This run uses the ASAP7 PDK with modified .lib files. The gates' delay, capacitance and power values were changed, so the results differ from those of the original ASAP7. The other PDK files (.lef, .gds, wire RC) are unchanged.

## config.mk

```make
export PLATFORM = asap7
export DESIGN_NAME = harmonic_sequencer
export DESIGN_NICKNAME = d
export VERILOG_FILES = /design/src/rtl/phasor_pkg.sv /design/src/rtl/harmonic_coef_rf.sv /design/src/rtl/sync_rom.sv /design/src/rtl/harmonic_sequencer.sv
export SDC_FILE = /design/constraint.sdc
export NUM_CORES = 1
export LEC_CHECK = 0
export ABC_CLOCK_PERIOD_IN_PS = 1000
export BC_NLDM_LIB_FILES = /design/modified/asap7sc7p5t_AO_RVT_FF_nldm_211120.lib /design/modified/asap7sc7p5t_INVBUF_RVT_FF_nldm_220122.lib /design/modified/asap7sc7p5t_OA_RVT_FF_nldm_211120.lib /design/modified/asap7sc7p5t_SIMPLE_RVT_FF_nldm_211120.lib /design/modified/asap7sc7p5t_SEQ_RVT_FF_nldm_220123.lib
export BUFFER_PORTS_ARGS = -buffer_cell BUFx2_ASAP7_75t_R
export CAP_MARGIN = 15
export CORE_MARGIN = 1.5
export CORE_UTILIZATION = 50
export CORNER = BC
export DETAILED_ROUTE_END_ITERATION = 7
export GPL_TIMING_DRIVEN = 0
export PLACE_DENSITY = 0.68
export SLEW_MARGIN = 20
export SYNTH_ARGS = -nofsm -noshare
export SYNTH_HDL_FRONTEND = slang
export SYNTH_SLANG_ARGS = --single-unit
```

## constraint.sdc

```tcl
# times in ps, capacitances in fF
create_clock -name clk -period 1000 [get_ports clk]
set_clock_uncertainty 10 [all_clocks]
set_input_delay 200 -clock clk [delete_from_list [all_inputs] [get_ports clk]]
set_output_delay 200 -clock clk [all_outputs]
set_load 2 [all_outputs]
```

## src/rtl/phasor_pkg.sv

```systemverilog
// Shared types and constants for the harmonic sequencer slice.
package phasor_pkg;

  localparam int PHASE_W = 8;
  localparam int ROM_W   = 16;
  localparam int MAG_W   = 4;
  localparam int HARM_W  = 4;
  localparam int TERM_W  = 20;
  localparam int ACC_W   = 24;

  // pi * 2^60, rounded; used only to build the constant sine table
  localparam logic signed [127:0] PI_Q60 = 128'sh3243F6A8885A308D;

  typedef enum logic [1:0] {
    IDLE  = 2'd0,
    RUN   = 2'd1,
    DRAIN = 2'd2
  } seq_state_t;

  typedef struct packed {
    logic signed [MAG_W-1:0] sin;
    logic signed [MAG_W-1:0] cos;
  } coef_t;

  // round(32767 * sin(i*pi/128)) for i = 0..64 via a fixed-point Taylor
  // series in Q60. Only ever called with constant arguments, so it folds
  // to a table of constants.
  function automatic logic signed [ROM_W-1:0] quarter_sine(input int i);
    logic signed [127:0] x;
    logic signed [127:0] x2;
    logic signed [127:0] term;
    logic signed [127:0] acc;
    logic signed [127:0] scaled;
    x    = (PI_Q60 * 128'(i)) >>> 7;
    x2   = (x * x) >>> 60;
    term = x;
    acc  = x;
    for (int n = 1; n <= 12; n++) begin
      term = -(((term * x2) >>> 60) / 128'(2 * n * (2 * n + 1)));
      acc  = acc + term;
    end
    scaled = (acc * 128'sd32767 + (128'sd1 <<< 59)) >>> 60;
    return scaled[ROM_W-1:0];
  endfunction

endpackage

```

## src/rtl/harmonic_coef_rf.sv

```systemverilog
// Harmonic coefficient register file: entries 1..15, one write port,
// one combinational read port. Index 0 reads as zero (there is no DC term).
module harmonic_coef_rf
  import phasor_pkg::*;
(
  input  logic              clk,
  input  logic              reset,
  input  logic              we,
  input  logic [HARM_W-1:0] wr_idx,
  input  coef_t             wr_data,
  input  logic [HARM_W-1:0] rd_idx,
  output coef_t             rd_data
);

  coef_t regs [1:15];

  // Register storage; writes to index 0 are dropped.
  always_ff @(posedge clk) begin
    if (reset) begin
      for (int i = 1; i <= 15; i++) regs[i] <= '0;
    end else if (we && (wr_idx != '0)) begin
      regs[wr_idx] <= wr_data;
    end
  end

  // Combinational read port.
  always_comb begin
    rd_data = '0;
    if (rd_idx != '0) rd_data = regs[rd_idx];
  end

endmodule

```

## src/rtl/sync_rom.sv

```systemverilog
// Sine/cosine ROM with a registered address: data appears one cycle after
// the address is presented. Quarter-wave table folded by quadrant.
module sync_rom
  import phasor_pkg::*;
(
  input  logic                    clk,
  input  logic [PHASE_W-1:0]      addr,
  output logic signed [ROM_W-1:0] sin_out,
  output logic signed [ROM_W-1:0] cos_out
);

  logic signed [ROM_W-1:0] qtab [0:64];
  logic [PHASE_W-1:0]      addr_q;
  logic [PHASE_W-1:0]      cos_addr;

  for (genvar g = 0; g <= 64; g++) begin : g_qtab
    assign qtab[g] = quarter_sine(g);
  end

  // Mirror index within the quarter wave for quadrants 1 and 3.
  function automatic logic [6:0] fold_idx(input logic [PHASE_W-1:0] a);
    return a[6] ? (7'd64 - {1'b0, a[5:0]}) : {1'b0, a[5:0]};
  endfunction

  // Address register sets the one-cycle read latency.
  always_ff @(posedge clk) begin
    addr_q <= addr;
  end

  assign cos_addr = addr_q + 8'd64;

  // Table lookup with sign taken from the upper half of the circle.
  always_comb begin
    sin_out = addr_q[7]   ? -qtab[fold_idx(addr_q)]   : qtab[fold_idx(addr_q)];
    cos_out = cos_addr[7] ? -qtab[fold_idx(cos_addr)] : qtab[fold_idx(cos_addr)];
  end

endmodule

```

## src/rtl/harmonic_sequencer.sv

```systemverilog
// Additive-synthesis sample builder: walks harmonics 1..N through one shared
// sine/cosine ROM and accumulates sin*ms[k] + cos*mc[k] into a 24-bit sample.
//
// Request handshake: sample_tick is a request that is taken on any edge where
// busy is low; a tick seen while busy is dropped and answered with a one-cycle
// overrun pulse. The result is announced by a one-cycle sample_valid strobe,
// and sample_out holds its value until the next strobe.
module harmonic_sequencer
  import phasor_pkg::*;
#(
  parameter logic [PHASE_W-1:0] PHASE_STEP = 8'd1
) (
  input  logic                    clk,
  input  logic                    reset,
  input  logic                    sample_tick,
  input  logic [HARM_W-1:0]       num_harm,
  input  logic                    coef_we,
  input  logic [HARM_W-1:0]       coef_idx,
  input  logic signed [MAG_W-1:0] coef_sin,
  input  logic signed [MAG_W-1:0] coef_cos,
  output logic                    busy,
  output logic                    sample_valid,
  output logic signed [ACC_W-1:0] sample_out,
  output logic                    overrun,
  output logic                    coef_wr_err
);

  seq_state_t              state, state_nxt;
  logic                    start, issue, finish;
  logic [HARM_W-1:0]       n_q, k_q;
  logic [PHASE_W-1:0]      phase_q, addr_q;
  coef_t                   wr_coef, rd_coef, cs_q;
  logic                    tv_q;
  logic signed [ROM_W-1:0] rom_sin, rom_cos;
  logic signed [TERM_W-1:0] prod_s, prod_c;
  logic signed [ACC_W-1:0] term, term_g, acc_q;

  assign wr_coef = '{sin: coef_sin, cos: coef_cos};

  harmonic_coef_rf u_coef_rf (
    .clk     (clk),
    .reset   (reset),
    .we      (coef_we && !busy),
    .wr_idx  (coef_idx),
    .wr_data (wr_coef),
    .rd_idx  (k_q),
    .rd_data (rd_coef)
  );

  sync_rom u_rom (
    .clk     (clk),
    .addr    (addr_q),
    .sin_out (rom_sin),
    .cos_out (rom_cos)
  );

  // FSM state register.
  always_ff @(posedge clk) begin
    if (reset) state <= IDLE;
    else       state <= state_nxt;
  end

  // FSM next state: N=0 skips RUN; RUN ends after issuing harmonic N.
  always_comb begin
    state_nxt = state;
    case (state)
      IDLE:    if (sample_tick) state_nxt = (num_harm == '0) ? DRAIN : RUN;
      RUN:     if (k_q == n_q) state_nxt = DRAIN;
      DRAIN:   state_nxt = IDLE;
      default: state_nxt = IDLE;
    endcase
  end

  // FSM outputs: busy flag and per-state datapath controls.
  always_comb begin
    busy   = (state != IDLE);
    start  = (state == IDLE) && sample_tick;
    issue  = (state == RUN);
    finish = (state == DRAIN);
  end

  // Term for the harmonic whose ROM data is arriving this cycle.
  always_comb begin
    prod_s = TERM_W'(rom_sin) * TERM_W'($signed(cs_q.sin));
    prod_c = TERM_W'(rom_cos) * TERM_W'($signed(cs_q.cos));
    term   = ACC_W'(prod_s) + ACC_W'(prod_c);
    term_g = tv_q ? term : '0;
  end

  // Datapath: address generation, coefficient alignment, accumulation,
  // sample register, base phase and error pulses.
  always_ff @(posedge clk) begin
    if (reset) begin
      phase_q      <= '0;
      n_q          <= '0;
      k_q          <= '0;
      addr_q       <= '0;
      cs_q         <= '0;
      tv_q         <= 1'b0;
      acc_q        <= '0;
      sample_out   <= '0;
      sample_valid <= 1'b0;
      overrun      <= 1'b0;
      coef_wr_err  <= 1'b0;
    end else begin
      sample_valid <= 1'b0;
      overrun      <= sample_tick && busy;
      coef_wr_err  <= coef_we && busy;
      tv_q         <= 1'b0;
      acc_q        <= acc_q + term_g;
      if (start) begin
        n_q    <= num_harm;
        k_q    <= 4'd1;
        addr_q <= phase_q;
        acc_q  <= '0;
      end
      if (issue) begin
        k_q    <= k_q + 4'd1;
        addr_q <= addr_q + phase_q;
        cs_q   <= rd_coef;
        tv_q   <= 1'b1;
      end
      if (finish) begin
        sample_out   <= acc_q + term_g;
        sample_valid <= 1'b1;
        phase_q      <= phase_q + PHASE_STEP;
      end
    end
  end

endmodule

```

## asap7_excerpts/config.mk

```make
# From asap7/config.mk (excerpt)
# A value set with ?= is a default, which the design's own settings replace.
export DONT_USE_CELLS          = *x1p*_ASAP7* *xp*_ASAP7*
export DONT_USE_CELLS          += SDF* ICG*
export IO_PLACER_H             ?= M4
export IO_PLACER_V             ?= M5
export MIN_ROUTING_LAYER       ?= M2
export MIN_CLK_ROUTING_LAYER   ?= M4
export MAX_ROUTING_LAYER       ?= M7
```

## asap7_excerpts/tech.lef

```lef
# From asap7/lef/asap7_tech_1x_201209.lef (excerpt)
LAYER M2
  TYPE ROUTING ;
  DIRECTION HORIZONTAL ;
  WIDTH 0.018 ;
  PITCH 0.045 0.036 ;
END M2
LAYER M3
  TYPE ROUTING ;
  DIRECTION VERTICAL ;
  PITCH 0.036 ;
  WIDTH 0.018 ;
END M3
LAYER M4
  TYPE ROUTING ;
  DIRECTION HORIZONTAL ;
  PITCH 0.048 ;
  WIDTH 0.024 ;
END M4
LAYER M5
  TYPE ROUTING ;
  DIRECTION VERTICAL ;
  PITCH 0.048 ;
  WIDTH 0.024 ;
END M5
LAYER M6
  TYPE ROUTING ;
  DIRECTION HORIZONTAL ;
  PITCH 0.064 ;
  WIDTH 0.032 ;
END M6
LAYER M7
  TYPE ROUTING ;
  DIRECTION VERTICAL ;
  PITCH 0.064 ;
  WIDTH 0.032 ;
  TYPE ROUTING ;
  DIRECTION VERTICAL ;
END M7
# From asap7/lef/asap7sc7p5t_28_R_1x_220121a.lef (excerpt)
SITE asap7sc7p5t
  CLASS CORE ;
  SIZE 0.054 BY 0.270 ;
END asap7sc7p5t
```

## asap7_excerpts/setRC.tcl

```tcl
# From asap7/setRC.tcl (excerpt)
# kohm/um and fF/um, for estimates until the routed wires are extracted.
set_layer_rc -layer M2 -resistance 4.62311E-02 -capacitance 1.84542E-01
set_layer_rc -layer M3 -resistance 3.63251E-02 -capacitance 1.53955E-01
set_layer_rc -layer M4 -resistance 2.03083E-02 -capacitance 1.89434E-01
set_layer_rc -layer M5 -resistance 1.93005E-02 -capacitance 1.71593E-01
set_layer_rc -layer M6 -resistance 1.18619E-02 -capacitance 1.76146E-01
set_layer_rc -layer M7 -resistance 1.25311E-02 -capacitance 1.47030E-01
set_wire_rc -signal -resistance 3.23151E-02 -capacitance 1.73323E-01
set_wire_rc -clock -resistance 5.13971E-02 -capacitance 1.44549E-01
```

## asap7_excerpts/modified/cells.lib

```liberty
/* Modified .lib (not the original ASAP7 values) */
/* Excerpt of the modified library that the flow read. Cells: for some kinds of gate, the type with
   the most instances after synthesis of the first run. Some cells of the worst setup path after
   synthesis of the first run are included. Some of that path's arcs have their delay table, with
   only the index points near the path's slews and loads. Where several tables fit an arc's edges,
   the slowest sets its delay; tables that set no delay on this path are left out. The other tables
   are samples, cut to their first index points. All files have the units and conditions of the
   first. Other cells, attributes and tables are omitted. */
/* /design/modified/asap7sc7p5t_AO_RVT_FF_nldm_211120.lib (modified) */
library (asap7sc7p5t_AO_RVT_FF_nldm_211120) {
  delay_model : table_lookup;
  capacitive_load_unit (1,ff);
  leakage_power_unit : "1pW";
  time_unit : "1ps";
  voltage_unit : "1V";
  input_threshold_pct_fall : 50;
  input_threshold_pct_rise : 50;
  nom_voltage : 0.77;
  output_threshold_pct_fall : 50;
  output_threshold_pct_rise : 50;
  slew_lower_threshold_pct_fall : 10;
  slew_lower_threshold_pct_rise : 10;
  slew_upper_threshold_pct_fall : 90;
  slew_upper_threshold_pct_rise : 90;
  lu_table_template (delay_template_7x7_x1) {
    variable_1 : input_net_transition;
    variable_2 : total_output_net_capacitance;
  }
  cell (AO21x1_ASAP7_75t_R) {
    area : 0.08748;
    leakage_power () {
      value : 180.433;
    }
    pin (Y) {
      direction : output;
      function : "(A1 * A2) + (B)";
      timing () {
        related_pin : "A1";
        timing_sense : positive_unate;
        timing_type : combinational;
        cell_rise (delay_template_7x7_x1) {
          index_1 ("10, 20");
          index_2 ("2.88, 5.76");
          values ( \
            "17.3694, 24.2012", \
            "18.736, 25.6031" \
          );
        }
      }
    }
    pin (A1) {
      direction : input;
      capacitance : 0.632408;
      rise_capacitance : 0.632408;
      fall_capacitance : 0.623829;
    }
    pin (A2) {
      direction : input;
      capacitance : 0.646856;
      rise_capacitance : 0.646856;
      fall_capacitance : 0.646681;
    }
    pin (B) {
      direction : input;
      capacitance : 0.647152;
      rise_capacitance : 0.639354;
      fall_capacitance : 0.647152;
    }
  }
}
/* /design/modified/asap7sc7p5t_INVBUF_RVT_FF_nldm_220122.lib (modified) */
library (asap7sc7p5t_INVBUF_RVT_FF_nldm_211120) {
  lu_table_template (delay_template_7x7_x1) {
    variable_1 : input_net_transition;
    variable_2 : total_output_net_capacitance;
  }
  cell (BUFx2_ASAP7_75t_R) {
    area : 0.0729;
    leakage_power () {
      value : 137.426;
    }
    pin (Y) {
      direction : output;
      function : "A";
      timing () {
        related_pin : "A";
        timing_sense : positive_unate;
        timing_type : combinational;
        cell_fall (delay_template_7x7_x1) {
          index_1 ("10, 20");
          index_2 ("5.76, 11.52, 23.04");
          values ( \
            "15.9838, 21.2581, 31.498", \
            "18.3679, 23.6102, 33.8445" \
          );
        }
      }
    }
    pin (A) {
      direction : input;
      capacitance : 0.577042;
      rise_capacitance : 0.577042;
      fall_capacitance : 0.576706;
    }
  }
  cell (INVx1_ASAP7_75t_R) {
    area : 0.04374;
    leakage_power () {
      value : 41.0964;
    }
    pin (Y) {
      direction : output;
      function : "!A";
      timing () {
        related_pin : "A";
        timing_sense : negative_unate;
        timing_type : combinational;
        cell_rise (delay_template_7x7_x1) {
          index_1 ("5, 10, 20");
          index_2 ("0.72, 1.44");
          values ( \
            "3.34624, 4.6186", \
            "4.2985, 5.70207", \
            "5.64612, 7.51049" \
          );
        }
      }
    }
    pin (A) {
      direction : input;
      capacitance : 0.868319;
      rise_capacitance : 0.868271;
      fall_capacitance : 0.868319;
    }
  }
}
/* /design/modified/asap7sc7p5t_OA_RVT_FF_nldm_211120.lib (modified) */
library (asap7sc7p5t_OA_RVT_FF_nldm_211120) {
  lu_table_template (delay_template_7x7_x1) {
    variable_1 : input_net_transition;
    variable_2 : total_output_net_capacitance;
  }
  power_lut_template (power_template_7x7_x1) {
    variable_1 : input_transition_time;
    variable_2 : total_output_net_capacitance;
  }
  cell (OA211x2_ASAP7_75t_R) {
    area : 0.11664;
    pin (Y) {
      direction : output;
      function : "(A1 * B * C) + (A2 * B * C)";
      timing () {
        related_pin : "B";
        timing_sense : positive_unate;
        timing_type : combinational;
        when : "(A1 * !A2 * C)";
        cell_rise (delay_template_7x7_x1) {
          index_1 ("5, 10");
          index_2 ("1.44, 2.88, 5.76, 11.52");
          values ( \
            "12.7906, 14.6298, 17.6868, 23.014", \
            "13.443, 15.2816, 18.34, 23.6714" \
          );
        }
      }
    }
    pin (A1) {
      direction : input;
      capacitance : 0.773867;
      rise_capacitance : 0.767394;
      fall_capacitance : 0.773867;
    }
    pin (A2) {
      direction : input;
      capacitance : 0.815699;
      rise_capacitance : 0.815196;
      fall_capacitance : 0.815699;
    }
    pin (B) {
      direction : input;
      capacitance : 0.624934;
      rise_capacitance : 0.624934;
      fall_capacitance : 0.615316;
    }
    pin (C) {
      direction : input;
      capacitance : 0.639583;
      rise_capacitance : 0.639583;
      fall_capacitance : 0.627973;
    }
  }
  cell (OA21x2_ASAP7_75t_R) {
    area : 0.10206;
    leakage_power () {
      value : 234.418;
    }
    pin (Y) {
      direction : output;
      function : "(A1 * B) + (A2 * B)";
      internal_power () {
        related_pin : "B";
        when : "(!A1 * A2)";
        rise_power (power_template_7x7_x1) {
          index_1 ("5, 10, 20");
          index_2 ("1.44, 2.88");
          values ( \
            "0.19899, 0.208199", \
            "0.193583, 0.202181", \
            "0.189224, 0.195377" \
          );
        }
      }
    }
    pin (A1) {
      direction : input;
      capacitance : 0.884251;
      rise_capacitance : 0.872472;
      fall_capacitance : 0.884251;
    }
    pin (A2) {
      direction : input;
      capacitance : 0.927341;
      rise_capacitance : 0.927341;
      fall_capacitance : 0.927242;
    }
    pin (B) {
      direction : input;
      capacitance : 0.909939;
      rise_capacitance : 0.909939;
      fall_capacitance : 0.89983;
    }
  }
}
/* /design/modified/asap7sc7p5t_SIMPLE_RVT_FF_nldm_211120.lib (modified) */
library (asap7sc7p5t_SIMPLE_RVT_FF_nldm_250407) {
  lu_table_template (delay_template_7x7) {
    variable_1 : input_net_transition;
    variable_2 : total_output_net_capacitance;
  }
  power_lut_template (power_template_7x7) {
    variable_1 : input_transition_time;
    variable_2 : total_output_net_capacitance;
  }
  cell (AND2x2_ASAP7_75t_R) {
    area : 0.08748;
    cell_leakage_power : 177.296;
    leakage_power () {
      value : 177.296;
    }
    pin (Y) {
      direction : output;
      function : "(A * B)";
      timing () {
        related_pin : "A";
        timing_sense : positive_unate;
        timing_type : combinational;
        cell_rise (delay_template_7x7) {
          index_1 ("10, 20");
          index_2 ("1.44, 2.88, 5.76");
          values ( \
            "10.4777, 12.1579, 15.0552", \
            "11.6477, 13.3368, 16.2427" \
          );
        }
      }
    }
    pin (A) {
      direction : input;
      capacitance : 0.63339;
      rise_capacitance : 0.63339;
      fall_capacitance : 0.620744;
    }
    pin (B) {
      direction : input;
      capacitance : 0.646252;
      rise_capacitance : 0.645276;
      fall_capacitance : 0.646252;
    }
  }
  cell (FAx1_ASAP7_75t_R) {
    area : 0.20412;
    cell_leakage_power : 357.758;
    leakage_power () {
      value : 357.758;
    }
    pin (CON) {
      direction : output;
      function : "(!A * !B) + (!A * !CI) + (!B * !CI)";
      timing () {
        related_pin : "CI";
        timing_sense : negative_unate;
        timing_type : combinational;
        when : "(!A * B)";
        cell_rise (delay_template_7x7) {
          index_1 ("10, 20");
          index_2 ("1.44, 2.88");
          values ( \
            "20.6883, 29.0764", \
            "24.0589, 32.4557" \
          );
        }
      }
      internal_power () {
        related_pin : "CI";
        rise_power (power_template_7x7) {
          index_1 ("5, 10, 20");
          index_2 ("0.72, 1.44");
          values ( \
            "0.479227, 0.482527", \
            "0.472174, 0.47735", \
            "0.461077, 0.468626" \
          );
        }
      }
    }
    pin (SN) {
      direction : output;
      function : "(A * B * !CI) + (A * !B * CI) + (!A * B * CI) + (!A * !B * !CI)";
    }
    pin (A) {
      direction : input;
      capacitance : 1.96155;
      rise_capacitance : 1.96155;
      fall_capacitance : 1.95974;
    }
    pin (B) {
      direction : input;
      capacitance : 2.1523;
      rise_capacitance : 2.14916;
      fall_capacitance : 2.1523;
    }
    pin (CI) {
      direction : input;
      capacitance : 1.58524;
      rise_capacitance : 1.58308;
      fall_capacitance : 1.58524;
    }
  }
  cell (NAND2x1_ASAP7_75t_R) {
    area : 0.08748;
    cell_leakage_power : 90.5483;
    leakage_power () {
      value : 90.5483;
    }
    pin (Y) {
      direction : output;
      function : "(!A) + (!B)";
      timing () {
        related_pin : "A";
        timing_sense : negative_unate;
        timing_type : combinational;
        cell_rise (delay_template_7x7) {
          index_1 ("5, 10");
          index_2 ("0.72, 1.44, 2.88");
          values ( \
            "4.88561, 6.14704, 8.59906", \
            "5.91821, 7.18717, 9.65588" \
          );
        }
      }
    }
    pin (A) {
      direction : input;
      capacitance : 1.10056;
      rise_capacitance : 1.10056;
      fall_capacitance : 1.06622;
    }
    pin (B) {
      direction : input;
      capacitance : 1.10216;
      rise_capacitance : 1.10052;
      fall_capacitance : 1.10216;
    }
  }
  cell (NOR2x1_ASAP7_75t_R) {
    area : 0.08748;
    cell_leakage_power : 76.6077;
    leakage_power () {
      value : 76.6077;
    }
    pin (Y) {
      direction : output;
      function : "(!A * !B)";
      timing () {
        related_pin : "A";
        timing_sense : negative_unate;
        timing_type : combinational;
        cell_rise (delay_template_7x7) {
          index_1 ("5, 10");
          index_2 ("0.72, 1.44");
          values ( \
            "5.01103, 6.40619", \
            "5.91112, 7.35081" \
          );
        }
      }
    }
    pin (A) {
      direction : input;
      capacitance : 1.1766;
      rise_capacitance : 1.13697;
      fall_capacitance : 1.1766;
    }
    pin (B) {
      direction : input;
      capacitance : 1.19253;
      rise_capacitance : 1.19253;
      fall_capacitance : 1.19041;
    }
  }
  cell (OR2x2_ASAP7_75t_R) {
    area : 0.08748;
    pin (Y) {
      direction : output;
      function : "(A) + (B)";
      timing () {
        related_pin : "B";
        timing_sense : positive_unate;
        timing_type : combinational;
        cell_rise (delay_template_7x7) {
          index_1 ("10, 20");
          index_2 ("1.44, 2.88, 5.76");
          values ( \
            "9.62752, 11.1287, 13.7818", \
            "11.4044, 12.9038, 15.5583" \
          );
        }
      }
    }
    pin (A) {
      direction : input;
      capacitance : 0.752096;
      rise_capacitance : 0.735579;
      fall_capacitance : 0.752096;
    }
    pin (B) {
      direction : input;
      capacitance : 0.749375;
      rise_capacitance : 0.749375;
      fall_capacitance : 0.748627;
    }
  }
  cell (OR3x1_ASAP7_75t_R) {
    area : 0.08748;
    cell_leakage_power : 121.587;
    leakage_power () {
      value : 121.587;
    }
    pin (Y) {
      direction : output;
      function : "(A) + (B) + (C)";
    }
    pin (A) {
      direction : input;
      capacitance : 0.85634;
      rise_capacitance : 0.85634;
      fall_capacitance : 0.854732;
    }
    pin (B) {
      direction : input;
      capacitance : 0.803275;
      rise_capacitance : 0.787913;
      fall_capacitance : 0.803275;
    }
    pin (C) {
      direction : input;
      capacitance : 0.846611;
      rise_capacitance : 0.829444;
      fall_capacitance : 0.846611;
    }
  }
  cell (XNOR2x1_ASAP7_75t_R) {
    area : 0.17496;
    pin (Y) {
      direction : output;
      function : "(A * B) + (!A * !B)";
      timing () {
        related_pin : "B";
        timing_sense : positive_unate;
        timing_type : combinational;
        when : "A";
        cell_rise (delay_template_7x7) {
          index_1 ("10, 20");
          index_2 ("0.72, 1.44");
          values ( \
            "17.5346, 19.1925", \
            "19.5149, 21.1904" \
          );
        }
      }
    }
    pin (A) {
      direction : input;
      capacitance : 1.9334;
      rise_capacitance : 1.88207;
      fall_capacitance : 1.9334;
    }
    pin (B) {
      direction : input;
      capacitance : 1.95413;
      rise_capacitance : 1.93769;
      fall_capacitance : 1.95413;
    }
  }
  cell (XNOR2x2_ASAP7_75t_R) {
    area : 0.16038;
    cell_leakage_power : 405.98;
    leakage_power () {
      value : 405.98;
    }
    pin (Y) {
      direction : output;
      function : "(A * B) + (!A * !B)";
    }
    pin (A) {
      direction : input;
      capacitance : 1.24458;
      rise_capacitance : 1.2372;
      fall_capacitance : 1.24458;
    }
    pin (B) {
      direction : input;
      capacitance : 1.16649;
      rise_capacitance : 1.16649;
      fall_capacitance : 1.05595;
    }
  }
}
/* /design/modified/asap7sc7p5t_SEQ_RVT_FF_nldm_220123.lib (modified) */
library (asap7sc7p5t_SEQ_RVT_FF_nldm_220123) {
  lu_table_template (delay_template_7x7) {
    variable_1 : input_net_transition;
    variable_2 : total_output_net_capacitance;
  }
  power_lut_template (passive_power_template_7x1) {
    variable_1 : input_transition_time;
  }
  cell (DFFHQNx1_ASAP7_75t_R) {
    area : 0.2916;
    leakage_power () {
      value : 358.661;
    }
    pin (QN) {
      direction : output;
      function : "IQN";
      timing () {
        related_pin : "CLK";
        timing_sense : non_unate;
        timing_type : rising_edge;
        cell_fall (delay_template_7x7) {
          index_1 ("5, 10, 20");
          index_2 ("1.44, 2.88, 5.76, 11.52");
          values ( \
            "22.5471, 26.1863, 31.7681, 41.078", \
            "23.5098, 27.1499, 32.731, 42.0316", \
            "25.2209, 28.8571, 34.4401, 43.7598" \
          );
        }
      }
    }
    pin (CLK) {
      direction : input;
      capacitance : 0.720374;
      rise_capacitance : 0.71408;
      fall_capacitance : 0.720374;
      internal_power () {
        when : "(!D * !QN)";
        fall_power (passive_power_template_7x1) {
          index_1 ("5, 10, 20");
          values ( \
            "0.408765, 0.405466, 0.402529" \
          );
        }
      }
    }
    pin (D) {
      direction : input;
      capacitance : 0.857463;
      rise_capacitance : 0.857463;
      fall_capacitance : 0.854573;
    }
    ff (IQN,IQNN) {
      clocked_on : "CLK";
      next_state : "!D";
    }
  }
}
```

Results with the modified .lib:
; Use of the excerpt's cells after synthesis of the first run
[synth_cell_usage]
columns = lib_cell, count, area_um2
row1 = INVx1, 349, 15.265
row2 = OA21x2, 226, 23.066
row3 = AO21x1, 226, 19.770
row4 = DFFHQNx1, 218, 63.569
row5 = BUFx2, 203, 14.799
row6 = AND2x2, 172, 15.047
row7 = NAND2x1, 153, 13.384
row8 = NOR2x1, 140, 12.247
row9 = OR3x1, 138, 12.072
row10 = OA211x2, 122, 14.230
row11 = FAx1, 106, 21.637
row12 = XNOR2x2, 95, 15.236
row13 = OR2x2, 56, 4.899
row14 = XNOR2x1, 10, 1.750
row15 = types not in the excerpt (37), 499, 62.971
row16 = total, 2713, 309.942

; Slew, load and delay along the worst setup path after synthesis of the first run
; Ideal clock, no wire load.
[synth_path_start]
path_type = register -> register
launch_clk_at_ps = 0.0
[synth_path_arcs]
columns = lib_cell, pins, edges, input_transition_ps, load_fF, arc_delay_ps
row1 = DFFHQNx1, CLK -> QN, rise -> fall, 0.0, 4.14, 27.7
row2 = BUFx2, A -> Y, fall -> fall, 19.3, 9.34, 21.5
row3 = BUFx2, A -> Y, fall -> fall, 19.8, 9.23, 21.5
row4 = BUFx2, A -> Y, fall -> fall, 19.6, 8.83, 21.1
row5 = BUFx2, A -> Y, fall -> fall, 18.8, 6.85, 19.1
row6 = BUFx2, A -> Y, fall -> fall, 15.2, 7.43, 18.8
row7 = BUFx2, A -> Y, fall -> fall, 16.2, 8.70, 20.2
row8 = BUFx2, A -> Y, fall -> fall, 18.6, 7.85, 19.9
row9 = AOI21x1, B -> Y, fall -> rise, 17.0, 0.98, 10.3
row10 = AOI211x1, B -> Y, rise -> fall, 12.3, 0.86, 8.0
row11 = OA222x2, C1 -> Y, fall -> fall, 16.8, 0.68, 15.9
row12 = OR5x1, D -> Y, fall -> fall, 5.1, 1.97, 23.1
row13 = (+18 left out), -, -, -, -, -
row14 = FAx1, CI -> CON, fall -> rise, 11.6, 2.36, 26.6
row15 = MAJx2, B -> Y, rise -> rise, 46.3, 1.39, 30.5
row16 = OR2x2, B -> Y, rise -> rise, 10.6, 0.64, 8.9
row17 = OA211x2, C -> Y, rise -> rise, 3.7, 2.12, 13.7
row18 = OR2x2, A -> Y, rise -> rise, 7.8, 1.79, 10.1
row19 = AO221x1, B2 -> Y, rise -> rise, 5.7, 2.16, 19.4
row20 = AO21x1, A1 -> Y, rise -> rise, 15.9, 3.51, 19.7
row21 = OA31x2, A2 -> Y, rise -> rise, 21.1, 1.53, 15.5
row22 = OA211x2, B -> Y, rise -> rise, 6.4, 3.38, 15.3
row23 = OA31x2, A1 -> Y, rise -> rise, 10.2, 3.60, 16.9
row24 = XNOR2x1, B -> Y, rise -> rise, 10.3, 0.63, 17.4
row25 = AND2x2, A -> Y, rise -> rise, 14.7, 0.86, 10.3
[synth_path_end]
arrival_ps = 828.1
required_ps = 980.6
slack_ps = 152.6

Results with the modified .lib:
==> flow_summary_export.csv, run 1 <==
group,metric,value,unit
timing,fin_ws,64.0,ps
yosys,synth_area_leaders,"DFFHQNx1, OA21x2, FAx1",
worst_setup_path,crit_arrival,967,ps
grt,globalRouteOverflowTotal,0,
final_layout,flow.area_growth_from_synthesis,4.52,%
timing,slew_headroom,58.3,%
timing,min_period_over_period,93.6,%
floorplan,initial_core_util,50.8,%
routing,firstDrtPassIters,4,
floorplan,design.portCount,48,
power,powerDensity,1920,nW/um^2
routing,num_vias,25300,
power,net_switching_power,0.251,mW
min_path,min_from,"addr_q[6]$_SDFFE_PP0P_",
clock_tree,clk_pin_slew,13,ps
power,power.internal,0.369,mW
yosys,post_synth.cell_area_avg,0.114,sq um
timing,fin_tns_setup,0,ps
place,place.detailed.instances,2941,
yosys,most_used_flip_flop_cell_after_synthesis,"DFFHQNx1",
clock_tree,htree_num_levels,1,
yosys,synth-warning-count,2,
worst_setup_path,timing.reg2reg.setup_slack,64,ps
clock_tree,cts_setup_buffers,0,
yosys,netlist.top_cell.by_area,"DFFHQNx1",
timing,final_hold_viol_count,0,
worst_setup_path,worst_r2r_startpoint,"u_rom.addr_q[1]$_DFF_P_",
power,power.share.switching,40.4,%
min_path,timing.hold.worst_path_depth,1,
clock_tree,cts_buffer_count,14,
final_layout,insertedDiodeCount,0,
floorplan,number_of_rows_created_at_floorplan,91,
power,cellLeakagePower,508,nW
clock_tree,cts_num_sinks,218,
clock_tree,post_cts_resized,0,
place,preCtsSetupSlack,77.6,ps
clock_tree,root_buffer_cell,"BUFx8",
yosys,yosysSeqAreaShare,20.5,%
yosys,synth_top_area_share,20.5,%
routing,vias_per_cell,8.52,
timing,slew_violations,0,
routing,first_iter_violations,782,
yosys,async_flop_share,0,%
worst_setup_path,timing.rr.end,"acc_q[20]$_SDFF_PP0_",
floorplan,fp.dieH,27.9,um
worst_setup_path,cp.required,1031,ps
power,clock_power_share,44.5,%
routing,antenna_violating_nets_post_route,0,
worst_setup_path,rr_worst_depth,40,
worst_setup_path,critPathCaptureType,"register",
clock_tree,clock_tree_from_tritoncts,"built",
floorplan,fp.coreArea,610,sq um
place,gp_congestion,0.685,
yosys,yosys.cell_types.count,51,
yosys,post_synth_inst_count,2713,
routing,route.detailed.drc,0,
grt,vias_in_the_first_global_route,22600,
yosys,number_of_synthesized_register_bits,218,
timing,worstMarginPinSlew,133,ps
routing,routed_wire_length_per_instance,2.83,um
clock_tree,cts-hold-fix-buffers,0,
final_layout,final-instance-count-excl-fill,2963,
power,combPwrFrac,23.6,%
timing,minimum_clock_period_after_layout,936,ps
grt,grt_pass1_wl,12500,um
clock_tree,clkLatencyLatePin,50,ps
timing,rsz_0062_raised_after_global_routing,"false",
place,io_buffers,46,
worst_setup_path,critPathKind,"register to register",
yosys,mappedNetlistNets,2839,
power,ir_worst_vdd,1.53,mV
final_layout,fraction_of_layout_cells_with_a_size_suffix_above_1,37.9,%
place,dp_hpwl,6620,um
worst_setup_path,worst-path-max-fanout,10,
timing,max_freq,1070,MHz
routing,postRouteWirelength,8400,um
floorplan,die-area,778,sq um
min_path,worstHoldPathType,"register to register",
clock_tree,cts_max_path_buffers,3,
run,number_of_violations_of_the_max_capacitance_limit,0,
worst_setup_path,worstSetupStartpointType,"register",
grt,grt_start_max_net_pins,24,
power,seq_power_share,31.9,%
status,outcome,"finished, final reports clean",
final_layout,final.fill_count,3263,
timing,setup-violations-final,0,
final_layout,design.final.nets,2901,
floorplan,die-width,27.9,um
grt,globalRouteTotalUtil,12.6,%
worst_setup_path,critPathMaxStageDelay,89,ps
min_path,hold_end,"u_rom.addr_q[6]$_DFF_P_",
yosys,syn-cell-area,310,sq um
worst_setup_path,timing.critical_path.slowest_stage_cell,"FAx1",
==> metrics by stage <==
stage	hold slack [ps]	utilization (%)	instance area [sq um]	power (mW)
6_report	11.8	53.1	324	0.620
5_1_grt	14.2	53.1	324	0.635
4_1_cts	12.9	53.1	324	0.620
3_5_place_dp	14.5	52.2	319	0.349
3_3_place_gp	14.1	52.2	319	0.348
2_1_floorplan	13.3	-	310	0.323
==> layout by cell type, fill, tap and decap left out, types with 30 or more instances in the layout <==
cell      synthesis  layout
INVx1           349     349
OAI21x1          97      97
NOR2x1          140     140
OA21x2          226     226
DFFHQNx1        218     218
AO21x1          226     226
NAND2x1         153     153
XNOR2x2          95      95
AO32x1           49      49
AND2x2          172     172
AO221x1          30      30
XOR2x2           44      44
OR3x1           138     138
BUFx2           203     249
FAx1            106     106
OA211x2         122     122
AND3x1           86      86
OR2x2            56      56
==> synthesized netlist by cell type, types with 2 or more instances <==
cell	n
INVx1	349
AO21x1	226
OA21x2	226
DFFHQNx1	218
BUFx2	203
AND2x2	172
NAND2x1	153
NOR2x1	140
OR3x1	138
OA211x2	122
FAx1	106
OAI21x1	97
XNOR2x2	95
AND3x1	86
OR2x2	56
AO32x1	49
XOR2x2	44
AO221x1	30
OR4x1	23
AO22x1	21
AOI21x1	20
OAI22x1	19
MAJx2	16
AND4x1	11
XNOR2x1	10
OA31x2	9
AOI211x1	6
BUFx3	6
NAND3x1	6
OA22x2	6
AO222x2	5
AND5x1	4
AOI221x1	4
NOR3x1	4
OA222x2	4
OR5x1	4
AO211x2	3
AO31x2	3
AOI22x1	3
BUFx6f	3
AO33x2	2
OA33x2	2
==> power by group through the flow <==
stage / logic (mW) / clock network [mW] / registers (mW)
after floorplan: 0.120 / 0 / 0.203
after global placement: 0.144 / 0 / 0.204
after detailed placement: 0.145 / 0 / 0.204
after CTS: 0.145 / 0.277 / 0.198
after global routing: 0.151 / 0.286 / 0.198
final: 0.147 / 0.276 / 0.198
==> layout make-up <==
cell class | instances | area [sq um] | share of cell area (%)
clock buffers | 17 | 4.72 | 1.46
well taps | 182 | 5.31 | 1.64
inverters | 350 | 15.3 | 4.73
multi-input cells | 1933 | 215 | 66.5
flip-flops and latches | 218 | 63.6 | 19.6
plain buffers | 212 | 15.8 | 4.87
repair buffers | 46 | 3.35 | 1.04
clock inverters | 5 | 0.612 | 0.189
==> cell families (layout without fill, tap and decap cells) <==
family,Yosys count,count (layout),share of synthesized area [%]
xor gates and xnor gates,150,150,7.81
AOI/OAI and AO/OA,859,859,30.8
buffers and inverters,562,630,10.0
and+or+nand+nor,802,802,23.2
DFF,218,218,20.5
adders and majority gates,122,122,7.66
==> worst max path at each step <==
stage               cells past startpoint              endpoint                     from
finish                                 40  acc_q[20]$_SDFF_PP0_  u_rom.addr_q[1]$_DFF_P_
global route                           40  acc_q[20]$_SDFF_PP0_  u_rom.addr_q[1]$_DFF_P_
CTS                                    40  acc_q[20]$_SDFF_PP0_  u_rom.addr_q[1]$_DFF_P_
detailed placement                     40  acc_q[20]$_SDFF_PP0_  u_rom.addr_q[1]$_DFF_P_
global placement                       41  acc_q[20]$_SDFF_PP0_  u_rom.addr_q[0]$_DFF_P_
floorplan                              40  acc_q[20]$_SDFF_PP0_  u_rom.addr_q[1]$_DFF_P_
==> registers in the layout, indices dropped and copies added (netlist names), named ones only <==
signal          count
cs_q                8
sample_out         24
coef_wr_err         1
tv_q                1
state               2
k_q                 4
addr_q              8
phase_q             8
acc_q              24
sample_valid        1
u_coef_rf.regs    120
u_rom.addr_q        8
overrun             1
n_q                 4
==> routing by layer <==
layer | GRT usage (%) | routed length, um | vias to the layer above
M2 | 28.9 | 2820 | 13600
M5 | 2.85 | 351 | 30
M3 | 25.8 | 4030 | 2159
M4 | 3.73 | 1170 | 342
M6 | 0 | 18 | 0
M1 | - | - | 9082
M7 | 0 | 0 | -
==> worst max-delay path: cells and delay by family, from the launching register on <==
kind                     cells  cell delay [ps]
adder cells (fa/ha/maj)      8              302
flip-flops                   1               33
buffers and inverters       12              212
XOR/XNOR                     4              126
AND/OR/NAND/NOR              6               75
AO/OA/AOI/OAI               10              150
Power figures use the tool's default switching activity.
==> run 2: changes to the inputs <==
Settings changed: CORE_UTILIZATION 50 to 25, PLACE_DENSITY 0.68 to not set.
Results with the modified .lib:
==> run 2 against run 1 <==
  * Combinational power about the same
  * Register-to-register slack gained 8 ps
  * Utilization shrank 26 points
  * Flip-flop and latch count is the same
  * Worst hold slack better by 1.3 ps
  * Global-route usage is 5.8 points lower
  * Clock power increased by 8.3%
  * Worst setup slack gained 7.6 ps
  * Clock-buffer cell count up 5
  * Sequential power about the same
  * Via count decreased by 1.3%
  * Cell count up 4.8%
  * Critical path type unchanged
==> flow_summary_export.csv, run 2 (synthesis gave the netlist of run 1 again) <==
group,metric,value,unit
clock_tree,cts_buffer_count,14,
clock_tree,cts-hold-fix-buffers,0,
worst_setup_path,cp.required,1033,ps
timing,worstMarginPinSlew,130,ps
final_layout,largest_register,"u_coef_rf.regs",
worst_setup_path,critPathKind,"register to register",
final_layout,insertedDiodeCount,0,
final_layout,design.final.nets,2901,
final_layout,postLayoutCoreUtil,26.8,%
power,ir_worst_vdd,1.43,mV
timing,final_hold_viol_count,0,
place,gp_congestion,0.660,
power,powerDensity,1960,nW/um^2
worst_setup_path,worstSetupStartpointType,"register",
min_path,min_from,"addr_q[1]$_SDFFE_PP0P_",
grt,grt_start_max_net_pins,23,
routing,num_vias,24900,
timing,max_freq,1080,MHz
grt,vias_in_the_first_global_route,22100,
worst_setup_path,timing.reg2reg.setup_slack,72,ps
grt,grt_pass1_wl,12800,um
grt,globalRouteTotalUtil,6.82,%
floorplan,number_of_rows_created_at_floorplan,129,
timing,fin_ws,71.6,ps
timing,hold_ws,13.1,ps
place,io_buffers,46,
worst_setup_path,timing.rr.end,"acc_q[20]$_SDFF_PP0_",
floorplan,fp.coreArea,1220,sq um
clock_tree,root_buffer_cell,"BUFx8",
final_layout,flow.area_growth_from_synthesis,6.03,%
final_layout,max_reg_flops,120,
grt,globalRouteOverflowTotal,0,
worst_setup_path,critPathBufInv,12,
final_layout,final-instance-count-excl-fill,3106,
final_layout,final.fill_count,5647,
worst_setup_path,worst_setup_path_startpoint,"u_rom.addr_q[1]$_DFF_P_",
timing,rsz_0062_raised_after_global_routing,"false",
timing,min_period_over_period,92.8,%
min_path,worstHoldPathType,"register to register",
status,outcome,"finished, final reports clean",
floorplan,die-area,1460,sq um
routing,route.detailed.drc,0,
clock_tree,post_cts_resized,0,
place,dp_hpwl,6730,um
worst_setup_path,rr_worst_depth,40,
routing,antenna_violating_nets_post_route,0,
clock_tree,htree_num_levels,1,
power,design_power_total,0.643,mW
floorplan,die-width,38.2,um
floorplan,initial_core_util,25.3,%
timing,minimum_clock_period_after_layout,928,ps
clock_tree,cts_num_sinks,218,
routing,firstDrtPassIters,5,
worst_setup_path,critPathCaptureType,"register",
clock_tree,cts_max_path_buffers,3,
routing,postRouteWirelength,8690,um
worst_setup_path,crit_arrival,962,ps
worst_setup_path,critPathMaxStageDelay,90,ps
timing,fin_tns_setup,0,ps
clock_tree,clock_tree_from_tritoncts,"built",
final_layout,most_common_cell_after_layout_fill_and_taps_aside,"INVx1",
worst_setup_path,worst_path_dominant_cell_family,"adder cells",
clock_tree,cts_setup_buffers,0,
final_layout,fraction_of_layout_cells_with_a_size_suffix_above_1,37.9,%
worst_setup_path,worst-path-max-fanout,10,
worst_setup_path,worst_r2r_startpoint,"u_rom.addr_q[1]$_DFF_P_",
place,standard_cell_area_after_detailed_placement,323,sq um
place,preCtsSetupSlack,75.6,ps
final_layout,top_regs,"u_coef_rf.regs x120, acc_q x24, sample_out x24",
clock_tree,clkLatencyLatePin,53,ps
timing,slew_headroom,59.3,%
timing,setup-violations-final,0,
worst_setup_path,setup.worst_path.end,"acc_q[20]$_SDFF_PP0_",
run,number_of_violations_of_the_max_capacitance_limit,0,
routing,vias_per_cell,8.03,
final_layout,most-common-layout-cells,"INVx1, BUFx2, AO21x1, OA21x2, DFFHQNx1",
routing,routed_wire_length_per_instance,2.80,um
floorplan,fp.dieH,38.2,um
routing,first_iter_violations,620,
worst_setup_path,timing.critical_path.depth,40,
timing,slew_violations,0,
final_layout,post-route-cell-area,329,sq um
place,place.detailed.instances,3082,
clock_tree,clk_pin_slew,12,ps
floorplan,design.portCount,48,
worst_setup_path,timing.critical_path.slowest_stage_cell,"FAx1",
power,cellLeakagePower,509,nW
run 2: layout make-up:
| class | instances | area (sq um) | area share, % |
|---|---|---|---|
| buffer | 212 | 15.8 | 4.80 |
| clock buffer | 22 | 5.77 | 1.76 |
| clock inverter | 2 | 0.146 | 0.0444 |
| inverter | 350 | 15.3 | 4.66 |
| multi-input combinational | 1933 | 215 | 65.5 |
| sequential | 218 | 63.6 | 19.3 |
| tap | 323 | 9.42 | 2.87 |
| timing repair buffer | 46 | 3.35 | 1.02 |
run 2: worst min-delay path by stage:
stage,cells past startpoint,to
finish,1,u_rom.addr_q[1]$_DFF_P_
global route,1,u_rom.addr_q[6]$_DFF_P_
CTS,1,u_rom.addr_q[6]$_DFF_P_
detailed placement,1,u_rom.addr_q[4]$_DFF_P_
global placement,1,u_rom.addr_q[2]$_DFF_P_
floorplan,1,u_rom.addr_q[0]$_DFF_P_
run 2: report_power, final:
part,switching (mW),leakage [nW],internal (mW)
clock network,0.148,9.14,0.151
logic,0.0947,415,0.0515
registers,0.00567,85.4,0.192
run 2: per-layer routing:
| metal | vias up | routed length [um] | track usage (%) |
|---|---|---|---|
| M4 | 251 | 994 | 1.86 |
| M2 | 13800 | 3160 | 15.8 |
| M5 | 6 | 299 | 1.40 |
| M6 | 0 | 8 | 0 |
| M1 | 9091 | - | - |
| M3 | 1785 | 4220 | 13.9 |
| M7 | - | 0 | 0 |
==> run 3: changes to the inputs <==
Settings changed: RECOVER_POWER set to 100.
Results with the modified .lib:
==> run 3 against run 2 <==
  * Register-to-register slack got worse by 3 ps
  * Maximum frequency fell by 0.27%
  * Critical path type unchanged
  * Worst setup slack got worse by 2.5 ps
  * Clock-buffer cell count did not move
  * First-iteration DRC count fell by 4.7%
  * Flip-flop and latch count did not move
  * Die area did not move
  * Largest cell class unchanged
  * Clock power barely moved
  * Non-clock buffer count did not move
  * Sequential share of layout area barely moved
  * Global-route usage did not move
==> flow_summary_export.csv, run 3 (synthesis gave the netlist of run 1 again) <==
group,metric,value,unit
worst_setup_path,cp.required,1035,ps
worst_setup_path,timing.critical_path.slowest_stage_cell,"FAx1",
routing,postRouteWirelength,8690,um
worst_setup_path,worstSetupStartpointType,"register",
worst_setup_path,worst_r2r_startpoint,"u_rom.addr_q[0]$_DFF_P_",
worst_setup_path,rr_worst_depth,37,
final_layout,fraction_of_layout_cells_with_a_size_suffix_above_1,37.9,%
grt,grt_start_max_net_pins,23,
min_path,hold_end,"u_rom.addr_q[1]$_DFF_P_",
clock_tree,post_cts_resized,0,
run,number_of_violations_of_the_max_capacitance_limit,0,
worst_setup_path,critPathMostFrequentCell,"BUFx2",
place,io_buffers,46,
worst_setup_path,crit_arrival,966,ps
place,gp_congestion,0.660,
grt,globalRouteTotalUtil,6.82,%
worst_setup_path,worst-path-max-fanout,10,
worst_setup_path,critPathCaptureType,"register",
routing,route.detailed.drc,0,
final_layout,flow.area_growth_from_synthesis,5.95,%
place,standard_cell_area_after_detailed_placement,323,sq um
clock_tree,htree_num_levels,1,
min_path,worstHoldPathType,"register to register",
worst_setup_path,timing.reg2reg.setup_slack,69,ps
final_layout,final-instance-count-excl-fill,3106,
power,ir_worst_vdd,1.44,mV
floorplan,fp.dieH,38.2,um
routing,firstDrtPassIters,4,
timing,slew_headroom,59.3,%
final_layout,top_regs,"u_coef_rf.regs x120, acc_q x24, sample_out x24",
timing,setup-violations-final,0,
clock_tree,clock_tree_from_tritoncts,"built",
final_layout,final.fill_count,5649,
clock_tree,cts-hold-fix-buffers,0,
clock_tree,cts_max_path_buffers,3,
floorplan,die-width,38.2,um
final_layout,design.final.nets,2901,
final_layout,post-route-cell-area,328,sq um
routing,routed_wire_length_per_instance,2.80,um
clock_tree,cts_setup_buffers,0,
final_layout,most_common_cell_after_layout_fill_and_taps_aside,"INVx1",
timing,max_freq,1070,MHz
grt,grt_pass1_wl,12800,um
floorplan,die-area,1460,sq um
floorplan,initial_core_util,25.3,%
timing,fin_tns_setup,0,ps
clock_tree,clkLatencyLatePin,54,ps
power,powerDensity,1960,nW/um^2
grt,vias_in_the_first_global_route,22100,
floorplan,number_of_rows_created_at_floorplan,129,
routing,first_iter_violations,591,
timing,rsz_0062_raised_after_global_routing,"false",
status,outcome,"finished, final reports clean",
place,dp_hpwl,6730,um
routing,vias_per_cell,8.03,
min_path,min_from,"addr_q[1]$_SDFFE_PP0P_",
clock_tree,root_buffer_cell,"BUFx8",
place,place.detailed.instances,3082,
final_layout,largest_register,"u_coef_rf.regs",
final_layout,insertedDiodeCount,0,
clock_tree,cts_num_sinks,218,
timing,slew_violations,0,
routing,antenna_violating_nets_post_route,0,
worst_setup_path,critPathMaxStageDelay,94,ps
clock_tree,clk_pin_slew,12,ps
floorplan,design.portCount,48,
timing,final_hold_viol_count,0,
floorplan,fp.coreArea,1220,sq um
grt,globalRouteOverflowTotal,0,
power,cellLeakagePower,509,nW
clock_tree,cts_buffer_count,14,
min_path,timing.hold.worst_path_depth,1,
final_layout,max_reg_flops,120,
worst_setup_path,timing.rr.end,"acc_q[22]$_SDFF_PP0_",
final_layout,most-common-layout-cells,"INVx1, BUFx2, AO21x1, OA21x2, DFFHQNx1",
timing,worstMarginPinSlew,130,ps
timing,min_period_over_period,93.1,%
routing,num_vias,24900,
timing,minimum_clock_period_after_layout,931,ps
worst_setup_path,critPathKind,"register to register",
run 3: layout make-up:
| cell class | count | area, sq um | share of cell area, % |
|---|---|---|---|
| flip-flops and latches | 218 | 63.6 | 19.4 |
| clock buffers | 22 | 5.77 | 1.76 |
| multi-input cells | 1933 | 215 | 65.5 |
| plain buffers | 212 | 15.7 | 4.80 |
| clock inverters | 2 | 0.146 | 0.0444 |
| repair buffers | 46 | 3.35 | 1.02 |
| inverters | 350 | 15.3 | 4.67 |
| well taps | 323 | 9.42 | 2.87 |
run 3: routing by layer:
layer  routed length [um]  track usage [%]  up-vias
M2                   3160             15.8    13800
M1                      -                -     9092
M7                      0                0        -
M4                   1010             1.86      251
M6                      3                0        0
M3                   4210             13.9     1802
M5                    305             1.40        4
run 3: stage by stage:
stage	power (mW)	util (%)	setup WS (ps)	hold slack (ps)
CTS	0.646	26.8	77.7	12.3
finish	0.643	26.8	69.1	13.1
global route	0.659	26.8	42.2	12.5
detailed placement	0.349	26.4	75.6	15.2
global placement	0.349	26.4	74.3	15.2
floorplan	0.323	-	153	13.3
run 3: how the worst max path moves through the flow:
stage	to	cells after the start	start
global placement	acc_q[20]$_SDFF_PP0_	40	u_rom.addr_q[1]$_DFF_P_
detailed placement	acc_q[20]$_SDFF_PP0_	40	u_rom.addr_q[1]$_DFF_P_
global route	acc_q[22]$_SDFF_PP0_	37	u_rom.addr_q[0]$_DFF_P_
floorplan	acc_q[20]$_SDFF_PP0_	40	u_rom.addr_q[1]$_DFF_P_
CTS	acc_q[22]$_SDFF_PP0_	37	u_rom.addr_q[0]$_DFF_P_
finish	acc_q[22]$_SDFF_PP0_	37	u_rom.addr_q[0]$_DFF_P_
run 3: where the power goes:
part	switching, mW	internal (mW)	total (mW)
clock network	0.149	0.151	0.299
registers	0.00567	0.192	0.198
logic	0.0946	0.0514	0.146
total	0.249	0.394	0.643
run 3: critical path: cells and delay by family, from the launching register on:
| kind | cells | cell delay (ps) |
|---|---|---|
| xor+xnor | 5 | 178 |
| simple gates | 6 | 87 |
| fa+ha+maj | 4 | 208 |
| buf+inv | 11 | 206 |
| compound gates | 11 | 200 |
| flops | 1 | 21 |
